<file path="src/rtl/instruction_fetch_controller.sv">
// Instruction fetch sequencer: drives the fetch PC to a combinational instruction
// memory and buffers {PC, instruction} pairs in an in-order queue for decode.
module instruction_fetch_controller #(
  parameter logic [31:0] RESET_PC = 32'h0000_0000,
  parameter int          DEPTH    = 2
) (
  input  logic                      Clk,
  input  logic                      Rst,
  input  logic                      Enable,
  input  logic                      Redirect,
  input  logic [31:0]               RedirectTarget,
  output logic [31:0]               IM_Address,
  input  logic [31:0]               IM_Instruction,
  output logic                      Out_Valid,
  input  logic                      Out_Ready,
  output logic [31:0]               Out_Instruction,
  output logic [31:0]               Out_PC,
  output logic [31:0]               Out_PCPlus4,
  output logic [$clog2(DEPTH):0]    QueueCount
);

  localparam int           AW       = $clog2(DEPTH);
  localparam logic [AW:0]  FULL_CNT = (AW+1)'(DEPTH);

  typedef struct packed {
    logic [31:0] pc;
    logic [31:0] instr;
  } entry_t;

  entry_t        q [DEPTH];
  entry_t        head;
  logic [AW-1:0] rptr, wptr;
  logic [AW:0]   count;
  logic [31:0]   fetch_pc;
  logic          pop, push, full;

  assign full      = (count == FULL_CNT);
  assign Out_Valid = (count != '0);
  assign pop       = Out_Valid && Out_Ready;
  // A pop in the same cycle frees the head slot, so a full queue still streams.
  assign push      = Enable && !Redirect && (!full || pop);

  assign IM_Address = fetch_pc;
  assign QueueCount = count;

  // Head fields read as zero while empty so stale storage never leaks out.
  assign head            = q[rptr];
  assign Out_PC          = Out_Valid ? head.pc          : 32'h0;
  assign Out_Instruction = Out_Valid ? head.instr       : 32'h0;
  assign Out_PCPlus4     = Out_Valid ? head.pc + 32'd4  : 32'h0;

  always_ff @(posedge Clk or posedge Rst) begin
    if (Rst) begin
      fetch_pc <= RESET_PC;
      rptr     <= '0;
      wptr     <= '0;
      count    <= '0;
    end else if (Redirect) begin
      fetch_pc <= {RedirectTarget[31:2], 2'b00};
      rptr     <= '0;
      wptr     <= '0;
      count    <= '0;
    end else begin
      if (push) begin
        wptr     <= wptr + AW'(1);
        fetch_pc <= fetch_pc + 32'd4;
      end
      if (pop) rptr <= rptr + AW'(1);
      case ({push, pop})
        2'b10:   count <= count + (AW+1)'(1);
        2'b01:   count <= count - (AW+1)'(1);
        default: count <= count;
      endcase
    end
  end

  // Storage needs no reset: outputs are gated by Out_Valid.
  always_ff @(posedge Clk) begin
    if (push) q[wptr] <= '{pc: fetch_pc, instr: IM_Instruction};
  end

endmodule

</file>
<file path="config.mk">
export PLATFORM = ihp-sg13g2
export DESIGN_NAME = instruction_fetch_controller
export DESIGN_NICKNAME = d
export VERILOG_FILES = /design/src/rtl/instruction_fetch_controller.sv
export SDC_FILE = /design/constraint.sdc
export NUM_CORES = 1
export LEC_CHECK = 0
export ABC_AREA = 1
export BUFFER_PORTS_ARGS = -buffer_cell sg13g2_buf_2
export CAP_MARGIN = 20
export CORE_MARGIN = 24
export CORE_UTILIZATION = 25
export DETAILED_ROUTE_END_ITERATION = 12
export PLACE_DENSITY = 0.51
export SYNTH_ARGS = -nofsm -noshare
export SYNTH_HDL_FRONTEND = slang
export SYNTH_SLANG_ARGS = --single-unit
</file>
<file path="constraint.sdc">
create_clock -name Clk -period 2.9 [get_ports Clk]
set_input_delay 0.725 -clock Clk [delete_from_list [all_inputs] [get_ports Clk]]
set_output_delay 0.725 -clock Clk [all_outputs]
set_load 0.01 [all_outputs]
</file>
==> impl_metrics.env, run 1 <==
export IMPL_seqPwrFrac_pct=47.2
export IMPL_remaining_drc_errors=0
export IMPL_grt_max_degree=17
export IMPL_grt_pass1_wl_mm=57.57
export IMPL_ys_flop_type="dfrbpq_1"
export IMPL_rows=63
export IMPL_dpl_cell_area_um2=18130
export IMPL_detailroute_via_count=7904
export IMPL_post_drt_wl_per_cell_um=25.00
export IMPL_vias_per_cell=5.173
export IMPL_slew_headroom_pct=83.32
export IMPL_tap_cells=0
export IMPL_setup_viol=15
export IMPL_cp_max_fo=6
export IMPL_port_buffers=191
export IMPL_drtAntennaViolNets=0
export IMPL_path_class="flip-flop to output port"
export IMPL_fp_coreArea_um2=58070
export IMPL_cts_hold_buf=0
export IMPL_dieHeight_um=291.9
export IMPL_worstHoldPathType="flip-flop to flip-flop"
export IMPL_ios=200
export IMPL_max_freq_mhz=284.6
export IMPL_rsz0062_at_grt="yes"
export IMPL_cts_sinks=158
export IMPL_tns_ns=-6.668
export IMPL_synth_area_um2=14870
export IMPL_avgSynthCellArea_um2=14.35
export IMPL_cts_tree="done"
export IMPL_violations="max-fanout violations, negative setup slack"
export IMPL_netlist_instances=1036
export IMPL_worst_slack_ns=-0.6143
export IMPL_switching_share_pct=26.31
export IMPL_htree_levels=5
export IMPL_overflow=0
export IMPL_combinationalPowerShare_pct=25.5
export IMPL_power_leakage_nw=2463
export IMPL_p_int_mw=6.483
export IMPL_p_sw_mw=2.316
export IMPL_crit_required_ns=2.17
export IMPL_synth_seq_cells=158
export IMPL_drv_cap=0
export IMPL_drt_pass1_iterations=4
export IMPL_slew_violations=0
export IMPL_post_route_min_period_ns=3.514
export IMPL_ys_seq_area_share_pct=52.06
export IMPL_yosys_warnings=1
export IMPL_start_util_pct=25.61
export IMPL_yosysUniqueCellTypes=26
export IMPL_cp_start_kind="flip-flop"
export IMPL_gp_congestion=0.5586
export IMPL_clk_path_buf_depth=3
export IMPL_insertion_delay_ns=0.37
export IMPL_clk_pin_slew_ns=0.03
export IMPL_pwr_share_clk_pct=27.3
export IMPL_cts_made_buffers=49
export IMPL_n_antenna_cell=0
export IMPL_nets=1597
export IMPL_fin_area_um2=20140
export IMPL_track_usage_pct=5.919
export IMPL_vdd_drop_max_mv=6.832
export IMPL_ctsRootBufferMaster="buf_8"
export IMPL_skew_ns=0.007301
export IMPL_hpwlAfterDp_mm=30.48
export IMPL_status="finished, violations left"
export IMPL_chipWidth_um=291.9
export IMPL_areaGrowthSynthToFinish_pct=35.45
export IMPL_finalCritPeriodShare_pct=121.2
export IMPL_drtIter0Drc=299
export IMPL_worst_pin_slew_ns=0.4184
export IMPL_antenna_found_initial=0
export IMPL_p_per_area_nw_per_um2=437.1
export IMPL_die_area_um2=85190
export IMPL_cp_end_kind="output port"
export IMPL_arrival_ns=2.79
export IMPL_drive_gt1_share_pct=20.03
export IMPL_fanout_violations=1
export IMPL_first_global_vias=8457
export IMPL_final_hold_violation_count=0
export IMPL_wirelength_mm=38.21
export IMPL_final_util_pct=34.68
routing by layer:
metal / routed length [µm] / share of wire, % / GRT usage, % / vias to the layer above
Metal1: - / - / - / 4315
Metal2: 19520 / 51 / 13.54 / 3512
Metal3: 18200 / 48 / 10.33 / 77
Metal4: 490 / 1.3 / 0.1059 / 0
Metal5: 0 / 0 / 0 / -
worst max-delay path, stage by stage, from the launching register on:
cell and delay [ns]:
dfrbpq_2 0.22, nand2_2 0.05, o21ai_1 0.04, buf_2 0.11
nand2_2 0.06, nor2_2 0.07, buf_1 0.09, nand2_2 0.07
nor2_2 0.06, nand3_1 0.11, nor2_2 0.10, nand2_2 0.07
nor2_2 0.07, nand3_1 0.13, nor2_2 0.09, nand2_2 0.07
nor2_2 0.07, nand3_1 0.09, buf_4 0.10, nor3_2 0.09
buf_8 0.10, nand4_1 0.09, buf_4 0.11, nor3_2 0.12
nand2_1 0.08, nand2_1 0.04, nand2_1 0.05, buf_2 0.09
cells in the final DEF (no fill, tap or decap), types with 8 or more instances in the layout:
cell	n
a21oi_1	50
a22oi_1	27
buf_1	173
buf_16	17
buf_2	205
buf_8	38
dfrbpq_1	157
inv_1	145
nand2_1	189
nand2_2	8
nand2b_1	20
nand3_1	27
nor2_1	52
nor2_2	9
nor2b_1	12
nor3_1	16
nor3_2	16
o21ai_1	200
tiehi	124
xnor2_1	10
power groups by stage:
stage,combinational [mW],sequential [mW],clock [mW]
after CTS,2.27,4.16,2.45
final,2.24,4.15,2.41
after global placement,2.14,4.17,0
after floorplan,1.20,4.12,0
after detailed placement,2.16,4.18,0
after global routing,2.55,4.22,2.55
synthesized netlist by cell type, types with 5 or more instances:
cell type  count  share of area (%)
dfrbpq_1     158                 52
nand2_1      191                9.3
nor2_1        54                2.6
a22oi_1       27                2.0
o21ai_1      200                 12
a21oi_1       51                3.1
buf_1         67                3.3
nand2_2        6               0.44
nor2b_1       12               0.73
nor3_2         8               0.88
inv_1        146                5.3
nand2b_1      20                1.2
and2_1         6               0.37
nand3_1       27                1.6
nor2_2         7               0.51
nor3_1        24                1.5
nand4_1        6               0.44
buf_2          5               0.31
xnor2_1       10               0.98
path summary, 6_finish.rpt:
check,start,endpoint,slack [ns],cells past startpoint
max,rptr,Out_PCPlus4[31],-0.61,27
min,q[0][54],q[0][54],0.28,2
max reg2reg,IM_Address[2],IM_Address[31],0.28,16
min reg2reg,q[0][54],q[0][54],0.28,2
max in group asynchronous,Rst,IM_Address[14],1.72,4
min in group asynchronous,Rst,IM_Address[22],0.69,2
per-stage QoR:
step / setup WS, ns / cells / hold WS, ns / power (mW)
final: -0.6143 / 1528 / 0.2824 / 8.802
after global placement: -0.1811 / 1441 / 0.2765 / 6.314
after detailed placement: -0.2277 / 1441 / 0.2790 / 6.337
after CTS: -0.5356 / 1561 / 0.2870 / 8.880
after floorplan: 0.02176 / 1164 / 0.2657 / 5.313
after global routing: -0.9104 / 1528 / 0.2994 / 9.318
kinds of logic (layout without fill, tap and decap cells):
kind of cell,after synthesis,in the layout,synth area share [%]
xor gates and xnor gates,11,11,1.074
buffers and inverters,223,587,9.567
AOI/OAI and AO/OA,278,278,17.29
other,2,130,0.09763
and+or+nand+nor,364,364,19.92
DFF,158,158,52.06
cell type report:
cell class                      instances  area (µm²)
Fill cell                            3899       37930
Sequential cell                       158        7742
Multi-Input combinational cell        653        5773
Timing Repair Buffer                  389        3351
Clock buffer                           49        1504
Tie cell                              130       943.5
Inverter                              147       814.7
Clock inverter                          2       10.89
registers in the layout (all words and copies together) (netlist names):
signal	count
IM_Address	30
rptr	1
q	124
QueueCount	2
wptr	1
what timing repair did:
action / CTS / global route
hold endpoints to repair: 0 / 0
setup endpoints to repair: 28 / 32
setup buffers: 69 / 13
pin swaps: 3 / 11
gates resized for setup: 16 / 25
No activity file was read; power rests on OpenSTA's default activity.
==> run 2: changes to the inputs <==
--- a/config.mk
+++ b/config.mk
@@ -8,10 +8,13 @@
 export ABC_AREA = 1
 export BUFFER_PORTS_ARGS = -buffer_cell sg13g2_buf_2
 export CAP_MARGIN = 20
+export CELL_PAD_IN_SITES_DETAIL_PLACEMENT = 1
+export CELL_PAD_IN_SITES_GLOBAL_PLACEMENT = 2
 export CORE_MARGIN = 24
 export CORE_UTILIZATION = 25
+export CTS_BUF_LIST = sg13g2_buf_8
 export DETAILED_ROUTE_END_ITERATION = 12
-export PLACE_DENSITY = 0.51
+export PLACE_DENSITY = 0.72
 export SYNTH_ARGS = -nofsm -noshare
 export SYNTH_HDL_FRONTEND = slang
 export SYNTH_SLANG_ARGS = --single-unit
==> run 2 against run 1 <==
  * The run still ends with max-fanout violations, negative setup slack unresolved
  * Global-route usage is 0.13 points higher
  * Flip-flop and latch count stayed put
  * Count of clock-buffer cells in the layout unchanged
  * Design area is 2.9% lower
  * Die area unchanged
  * Setup slack improved by 0.16 ns
  * Hold slack better by 0.0021 ns
  * Largest cell class unchanged
==> impl_metrics.env, run 2 (synthesis gave the netlist of run 1 again) <==
export IMPL_tap_cells=0
export IMPL_regArea_um2=7742
export IMPL_cts_sinks=158
export IMPL_slowest_delay_ns=0.23
export IMPL_cts_made_buffers=49
export IMPL_ios=200
export IMPL_worstHoldPathType="flip-flop to flip-flop"
export IMPL_clk_path_buf_depth=3
export IMPL_p_per_area_nw_per_um2=421.1
export IMPL_stdcell_count=1501
export IMPL_drv_cap=0
export IMPL_cp_end_kind="output port"
export IMPL_final_common_cell="buf_2"
export IMPL_setup_viol=14
export IMPL_dieHeight_um=291.9
export IMPL_max_freq_mhz=297.8
export IMPL_violations="max-fanout violations, negative setup slack"
export IMPL_worst_slack_ns=-0.4577
export IMPL_hpwlAfterDp_mm=31.35
export IMPL_post_route_min_period_ns=3.358
export IMPL_power_leakage_nw=2370
export IMPL_largest_reg_flops=124
export IMPL_drtIter0Drc=203
export IMPL_cts_tree="done"
export IMPL_n_fill_cell=4336
export IMPL_final_hold_violation_count=0
export IMPL_crit_required_ns=2.17
export IMPL_rsz0062_at_grt="yes"
export IMPL_htree_levels=5
export IMPL_slew_headroom_pct=83.37
export IMPL_port_buffers=191
export IMPL_slew_violations=0
export IMPL_cp_start_kind="flip-flop"
export IMPL_cp_top_family="simple AND/OR/NAND/NOR gates"
export IMPL_cp_buffers_inverters=4
export IMPL_cpMostUsedCell="nor2_2"
export IMPL_multi_input_area_um2=5764
export IMPL_insertion_delay_ns=0.30
export IMPL_finalCritPeriodShare_pct=115.8
export IMPL_status="finished, violations left"
export IMPL_clk_pin_slew_ns=0.03
export IMPL_grt_pass1_wl_mm=59.10
export IMPL_post_drt_wl_per_cell_um=26.10
export IMPL_overflow=0
export IMPL_drt_pass1_iterations=4
export IMPL_vdd_drop_max_mv=5.242
export IMPL_fanout_violations=1
export IMPL_grt_max_degree=17
export IMPL_drive_gt1_share_pct=20.32
export IMPL_remaining_drc_errors=0
export IMPL_ctsRootBufferMaster="buf_8"
export IMPL_fin_area_um2=19550
export IMPL_fp_coreArea_um2=58070
export IMPL_cts_hold_buf=0
export IMPL_crit_slowest_cell="dfrbpq_2"
export IMPL_vias_per_cell=5.110
export IMPL_dpl_cell_area_um2=18070
export IMPL_start_util_pct=25.61
export IMPL_antenna_found_initial=0
export IMPL_post_place_cells=1428
export IMPL_gp_congestion=0.5262
export IMPL_chipWidth_um=291.9
export IMPL_detailroute_via_count=7670
export IMPL_rows=63
export IMPL_areaGrowthSynthToFinish_pct=31.46
export IMPL_arrival_ns=2.63
export IMPL_cp_max_fo=7
export IMPL_nets=1570
export IMPL_drtAntennaViolNets=0
export IMPL_final_cell_mix="buf_2 (207), o21ai_1 (200), nand2_1 (188)"
export IMPL_path_class="flip-flop to output port"
export IMPL_regMostFlops="q"
export IMPL_skew_ns=0.005663
export IMPL_wirelength_mm=39.18
export IMPL_dp_slack_ns=-0.2684
export IMPL_worst_pin_slew_ns=0.4169
export IMPL_track_usage_pct=6.046
export IMPL_path_cells="nand2_1, o21ai_1, nand2_2, nor2_2, nand2_2, nor2_2, nand3_1, nor2_2, nand2_2, nor2_2, nand3_1, nor2_2, nand2_2, nor2_2, nand3_1, buf_4, nor3_2, nand4_1, buf_4, buf_1, nor3_2, nand2b_1, nand2_1, buf_2"
export IMPL_die_area_um2=85190
export IMPL_n_antenna_cell=0
export IMPL_first_global_vias=8475
export IMPL_final_util_pct=33.66
==> run 2: cell types whose count changed in the layout (fill, tap and decap cells not counted), moves of 3 or more <==
cell | before | now
buf_16 | 17 | 0
buf_8 | 38 | 53
buf_4 | 5 | 8
buf_1 | 173 | 143
==> run 2: metal layers <==
metal | GRT usage, % | up-vias | wire length (µm)
Metal5 | 0 | - | 0
Metal4 | 0.06050 | 0 | 190
Metal3 | 10.12 | 26 | 17670
Metal2 | 14.41 | 3386 | 21310
Metal1 | - | 4258 | -
==> run 2: worst paths after layout <==
check	startpoint	end	slack, ns	cells past startpoint
max	rptr	Out_PCPlus4[28]	-0.46	24
min	q[1][21]	q[1][21]	0.28	2
max reg2reg	IM_Address[2]	IM_Address[28]	0.32	14
min reg2reg	q[1][21]	q[1][21]	0.28	2
max in group asynchronous	Rst	IM_Address[29]	1.54	4
min in group asynchronous	Rst	IM_Address[13]	0.80	2
==> run 2: tightest hold or removal path, cell delays in order, from the launching register on <==
cell and delay (ns):
dfrbpq_1 0.17, nand2_1 0.04, o21ai_1 0.04
==> run 2: layout make-up <==
| cell class | instances | area share (%) |
|---|---|---|
| Clock buffer | 49 | 5.913 |
| Timing Repair Buffer | 362 | 15.99 |
| Tie cell | 130 | 4.827 |
| Clock inverter | 2 | 0.05569 |
| Sequential cell | 158 | 39.61 |
| Multi-Input combinational cell | 653 | 29.49 |
| Inverter | 147 | 4.112 |
==> run 2: report_power, final <==
part           internal [mW]  switching [mW]
Combinational          0.875            1.27
Sequential              3.90           0.251
Clock                   1.24           0.696
==> run 2: stage by stage <==
step                hold slack (ns)  TNS [ns]  total power, mW
floorplan                    0.2657         0            5.313
global placement             0.2765    -1.335            6.299
finish                       0.2845    -4.370            8.231
detailed placement           0.2803    -1.521            6.339
CTS                          0.2892    -5.081            8.332
global route                 0.2993    -9.695            8.782
==> run 2: timing repair <==
action                     CTS  global route
pin swaps                    3            11
setup endpoints to repair   15            24
setup buffers                7            16
gates resized for setup     10            13
==> run 3: changes to the inputs <==
--- a/config.mk
+++ b/config.mk
@@ -5,7 +5,6 @@
 export SDC_FILE = /design/constraint.sdc
 export NUM_CORES = 1
 export LEC_CHECK = 0
-export ABC_AREA = 1
 export BUFFER_PORTS_ARGS = -buffer_cell sg13g2_buf_2
 export CAP_MARGIN = 20
 export CELL_PAD_IN_SITES_DETAIL_PLACEMENT = 1
@@ -14,7 +13,8 @@
 export CORE_UTILIZATION = 25
 export CTS_BUF_LIST = sg13g2_buf_8
 export DETAILED_ROUTE_END_ITERATION = 12
-export PLACE_DENSITY = 0.72
+export PLACE_DENSITY = 0.67
+export SKIP_LAST_GASP = 1
 export SYNTH_ARGS = -nofsm -noshare
 export SYNTH_HDL_FRONTEND = slang
 export SYNTH_SLANG_ARGS = --single-unit
==> run 3 against run 2 <==
  * The flow finishes with violations (max-fanout violations)
  * Utilization fell by 1.8 points
  * Power fell by 16%
  * Clock skew rose by 0.0021 ns
  * Largest power group unchanged
  * Synthesized cell count fell by 16%
  * Global-route usage fell by 0.11 points
  * Critical path type unchanged
  * Hold slack improved by 0.031 ns
  * First-iteration DRC count fell by 16%
  * Critical endpoint is now Out_PCPlus4[29]
==> impl_metrics.env, run 3 <==
export IMPL_drive_gt1_share_pct=22.06
export IMPL_final_hold_violation_count=0
export IMPL_drtIter0Drc=170
export IMPL_combinationalPowerShare_pct=16.2
export IMPL_r2r_setup_slack_ns=0.96
export IMPL_arrival_ns=1.95
export IMPL_largest_reg_flops=124
export IMPL_path_cells="buf_2, buf_1, and3_1, a21o_1, nand4_1, or4_1, a221oi_1, buf_2"
export IMPL_ios=200
export IMPL_synth_area_leader_cell="dfrbpq_1"
export IMPL_tns_ns=0
export IMPL_yosysMostFrequentCell="dfrbpq_1"
export IMPL_pwr_share_clk_pct=28.3
export IMPL_track_usage_pct=5.940
export IMPL_yosys_warnings=1
export IMPL_yosysUniqueCellTypes=38
export IMPL_hpwlAfterDp_mm=33.12
export IMPL_n_fill_cell=4403
export IMPL_rows=65
export IMPL_drt_pass1_iterations=5
export IMPL_tap_cells=0
export IMPL_drv_cap=0
export IMPL_wirelength_mm=41.36
export IMPL_skew_ns=0.007741
export IMPL_post_drt_wl_per_cell_um=33.06
export IMPL_whs_ns=0.3154
export IMPL_worst_pin_slew_ns=0.6243
export IMPL_grt_max_degree=17
export IMPL_overflow=0
export IMPL_drtAntennaViolNets=0
export IMPL_yosys_top_cells_count="dfrbpq_1 (158), mux2_1 (143), nand2_1 (86)"
export IMPL_p_total_mw=6.951
export IMPL_post_route_min_period_ns=2.678
export IMPL_status="finished, violations left"
export IMPL_crit_required_ns=2.17
export IMPL_ys_flop_type="dfrbpq_1"
export IMPL_ff2ff_path_depth=7
export IMPL_dieHeight_um=299.8
export IMPL_cts_tree="done"
export IMPL_crit_cells=8
export IMPL_cts_sinks=158
export IMPL_hold_depth=1
export IMPL_r2r_end="q[0][22]"
export IMPL_slew_headroom_pct=75.10
export IMPL_violations="max-fanout violations"
export IMPL_nets=1320
export IMPL_cp_start_kind="flip-flop"
export IMPL_regMostFlops="q"
export IMPL_synth_area_top_cells="dfrbpq_1 (49%), mux2_1 (16%), nand2_1 (3.9%), a21oi_1 (3.1%), nand2b_1 (2.3%)"
export IMPL_reg2reg_from="QueueCount[1]"
export IMPL_clk_path_buf_depth=3
export IMPL_path_class="flip-flop to output port"
export IMPL_cp_top_family="simple AND/OR/NAND/NOR gates"
export IMPL_setup_viol=0
export IMPL_remaining_drc_errors=0
export IMPL_netlist_instances=867
export IMPL_max_freq_mhz=373.3
export IMPL_cp_end_kind="output port"
export IMPL_port_buffers=191
export IMPL_htree_levels=5
export IMPL_power_leakage_nw=2639
export IMPL_avgSynthCellArea_um2=18.28
export IMPL_rsz0062_at_grt="no"
export IMPL_cts_made_buffers=49
export IMPL_cp_max_fo=8
export IMPL_final_cell_mix="buf_2 (201), dfrbpq_1 (157), mux2_1 (143)"
export IMPL_ctsRootBufferMaster="buf_8"
export IMPL_synth_seq_cells=158
export IMPL_vias_per_cell=5.586
export IMPL_worstHoldPathType="flip-flop to flip-flop"
export IMPL_ys_seq_area_share_pct=48.85
export IMPL_die_area_um2=89850
export IMPL_chipWidth_um=299.8
export IMPL_insertion_delay_ns=0.31
export IMPL_cts_hold_buf=0
export IMPL_grt_pass1_wl_mm=59.69
export IMPL_gp_congestion=0.5403
export IMPL_fp_coreArea_um2=61800
export IMPL_hp_start="q[1][17]"
export IMPL_vdd_drop_max_mv=6.185
export IMPL_switching_share_pct=21.64
export IMPL_slowest_delay_ns=0.32
export IMPL_crit_slowest_cell="nand4_1"
export IMPL_areaGrowthSynthToFinish_pct=24.07
export IMPL_cp_buffers_inverters=3
export IMPL_cpMostUsedCell="buf_2"
export IMPL_n_antenna_cell=0
export IMPL_slew_violations=0
export IMPL_crit_start="rptr"
export IMPL_start_util_pct=25.64
export IMPL_p_int_mw=5.444
export IMPL_synth_top_area_share_pct=48.85
export IMPL_antenna_found_initial=0
export IMPL_min_to="q[1][17]"
export IMPL_p_sw_mw=1.504
export IMPL_fanout_violations=1
export IMPL_first_global_vias=7876
export IMPL_p_per_area_nw_per_um2=353.6
export IMPL_clk_pin_slew_ns=0.03
export IMPL_synth_area_um2=15850
export IMPL_seqPwrFrac_pct=55.5
export IMPL_finalCritPeriodShare_pct=92.36
export IMPL_final_common_cell="buf_2"
export IMPL_detailroute_via_count=6988
==> run 3: changes by cell type in the layout (fill, tap and decap cells not counted), sizes merged, moves of 23 or more <==
cell / before / now
buf: 411 / 335
o21ai: 200 / 36
mux2: 0 / 152
a22oi: 27 / 1
inv: 149 / 15
nor2: 61 / 38
nor2b: 12 / 35
nand2: 197 / 86
==> run 3: metrics by stage <==
step                      area [µm²]  util (%)  std cells  setup WS, ns
final                          19660     31.81       1251        0.2215
after global routing           19660     31.81       1251      0.006855
after CTS                      19610     31.74       1248      0.004621
after detailed placement       18430     29.82       1196        0.3541
after global placement         18430     29.82       1196        0.3689
after floorplan                16770         -        995        0.8563
==> run 3: worst max path at each step <==
stage	slack [ns]	end
after detailed placement	0.35	Out_PCPlus4[30]
final	0.22	Out_PCPlus4[29]
after CTS	0.005	Out_PCPlus4[20]
after global placement	0.37	Out_PCPlus4[29]
after global routing	0.007	Out_Instruction[19]
after floorplan	0.86	Out_PCPlus4[30]
==> run 3: logic make-up after synthesis <==
group | synth area share [%]
AOI/OAI and AO/OA | 6.149
buffers and inverters | 5.634
other | 0.09161
muxes | 17.51
DFF | 48.85
xor gates and xnor gates | 2.931
and+or+nand+nor | 18.84
==> run 3: metal layers <==
| layer | GRT usage [%] | routed length (µm) |
|---|---|---|
| Metal5 | 0 | 0 |
| Metal4 | 0 | 361 |
| Metal3 | 10.65 | 20260 |
| Metal2 | 13.33 | 20740 |
==> run 3: layout make-up <==
cell class | count | area (µm²) | area share, %
multi-input cells | 613 | 7198 | 36.61
tie cells | 130 | 943.5 | 4.799
flip-flops and latches | 158 | 7742 | 39.38
clock buffers | 49 | 1156 | 5.879
repair buffers | 286 | 2535 | 12.89
clock inverters | 2 | 10.89 | 0.05538
inverters | 13 | 74.39 | 0.3784
==> run 3: worst register-to-register path, stage delays in order, from the launching register on <==
cell and delay [ns]:
dfrbpq_1 0.17, buf_1 0.15, nand2b_1 0.07, o21ai_1 0.18, nor3_1 0.54, buf_8 0.23
buf_1 0.25, mux2_1 0.22
==> run 3: timing repair <==
action                                  in CTS  in global routing
setup buffers                                1                  3
pin swaps                                    0                  2
resized for setup                            0                  1
endpoints found under the setup margin       2                 13
==> run 3: power groups by stage <==
stage / sequential, mW / combinational, mW / clock [mW]
CTS: 3.86 / 1.15 / 2.01
global placement: 3.87 / 1.13 / 0
global route: 3.91 / 1.26 / 2.11
floorplan: 3.79 / 0.799 / 0
detailed placement: 3.88 / 1.14 / 0
finish: 3.86 / 1.13 / 1.97
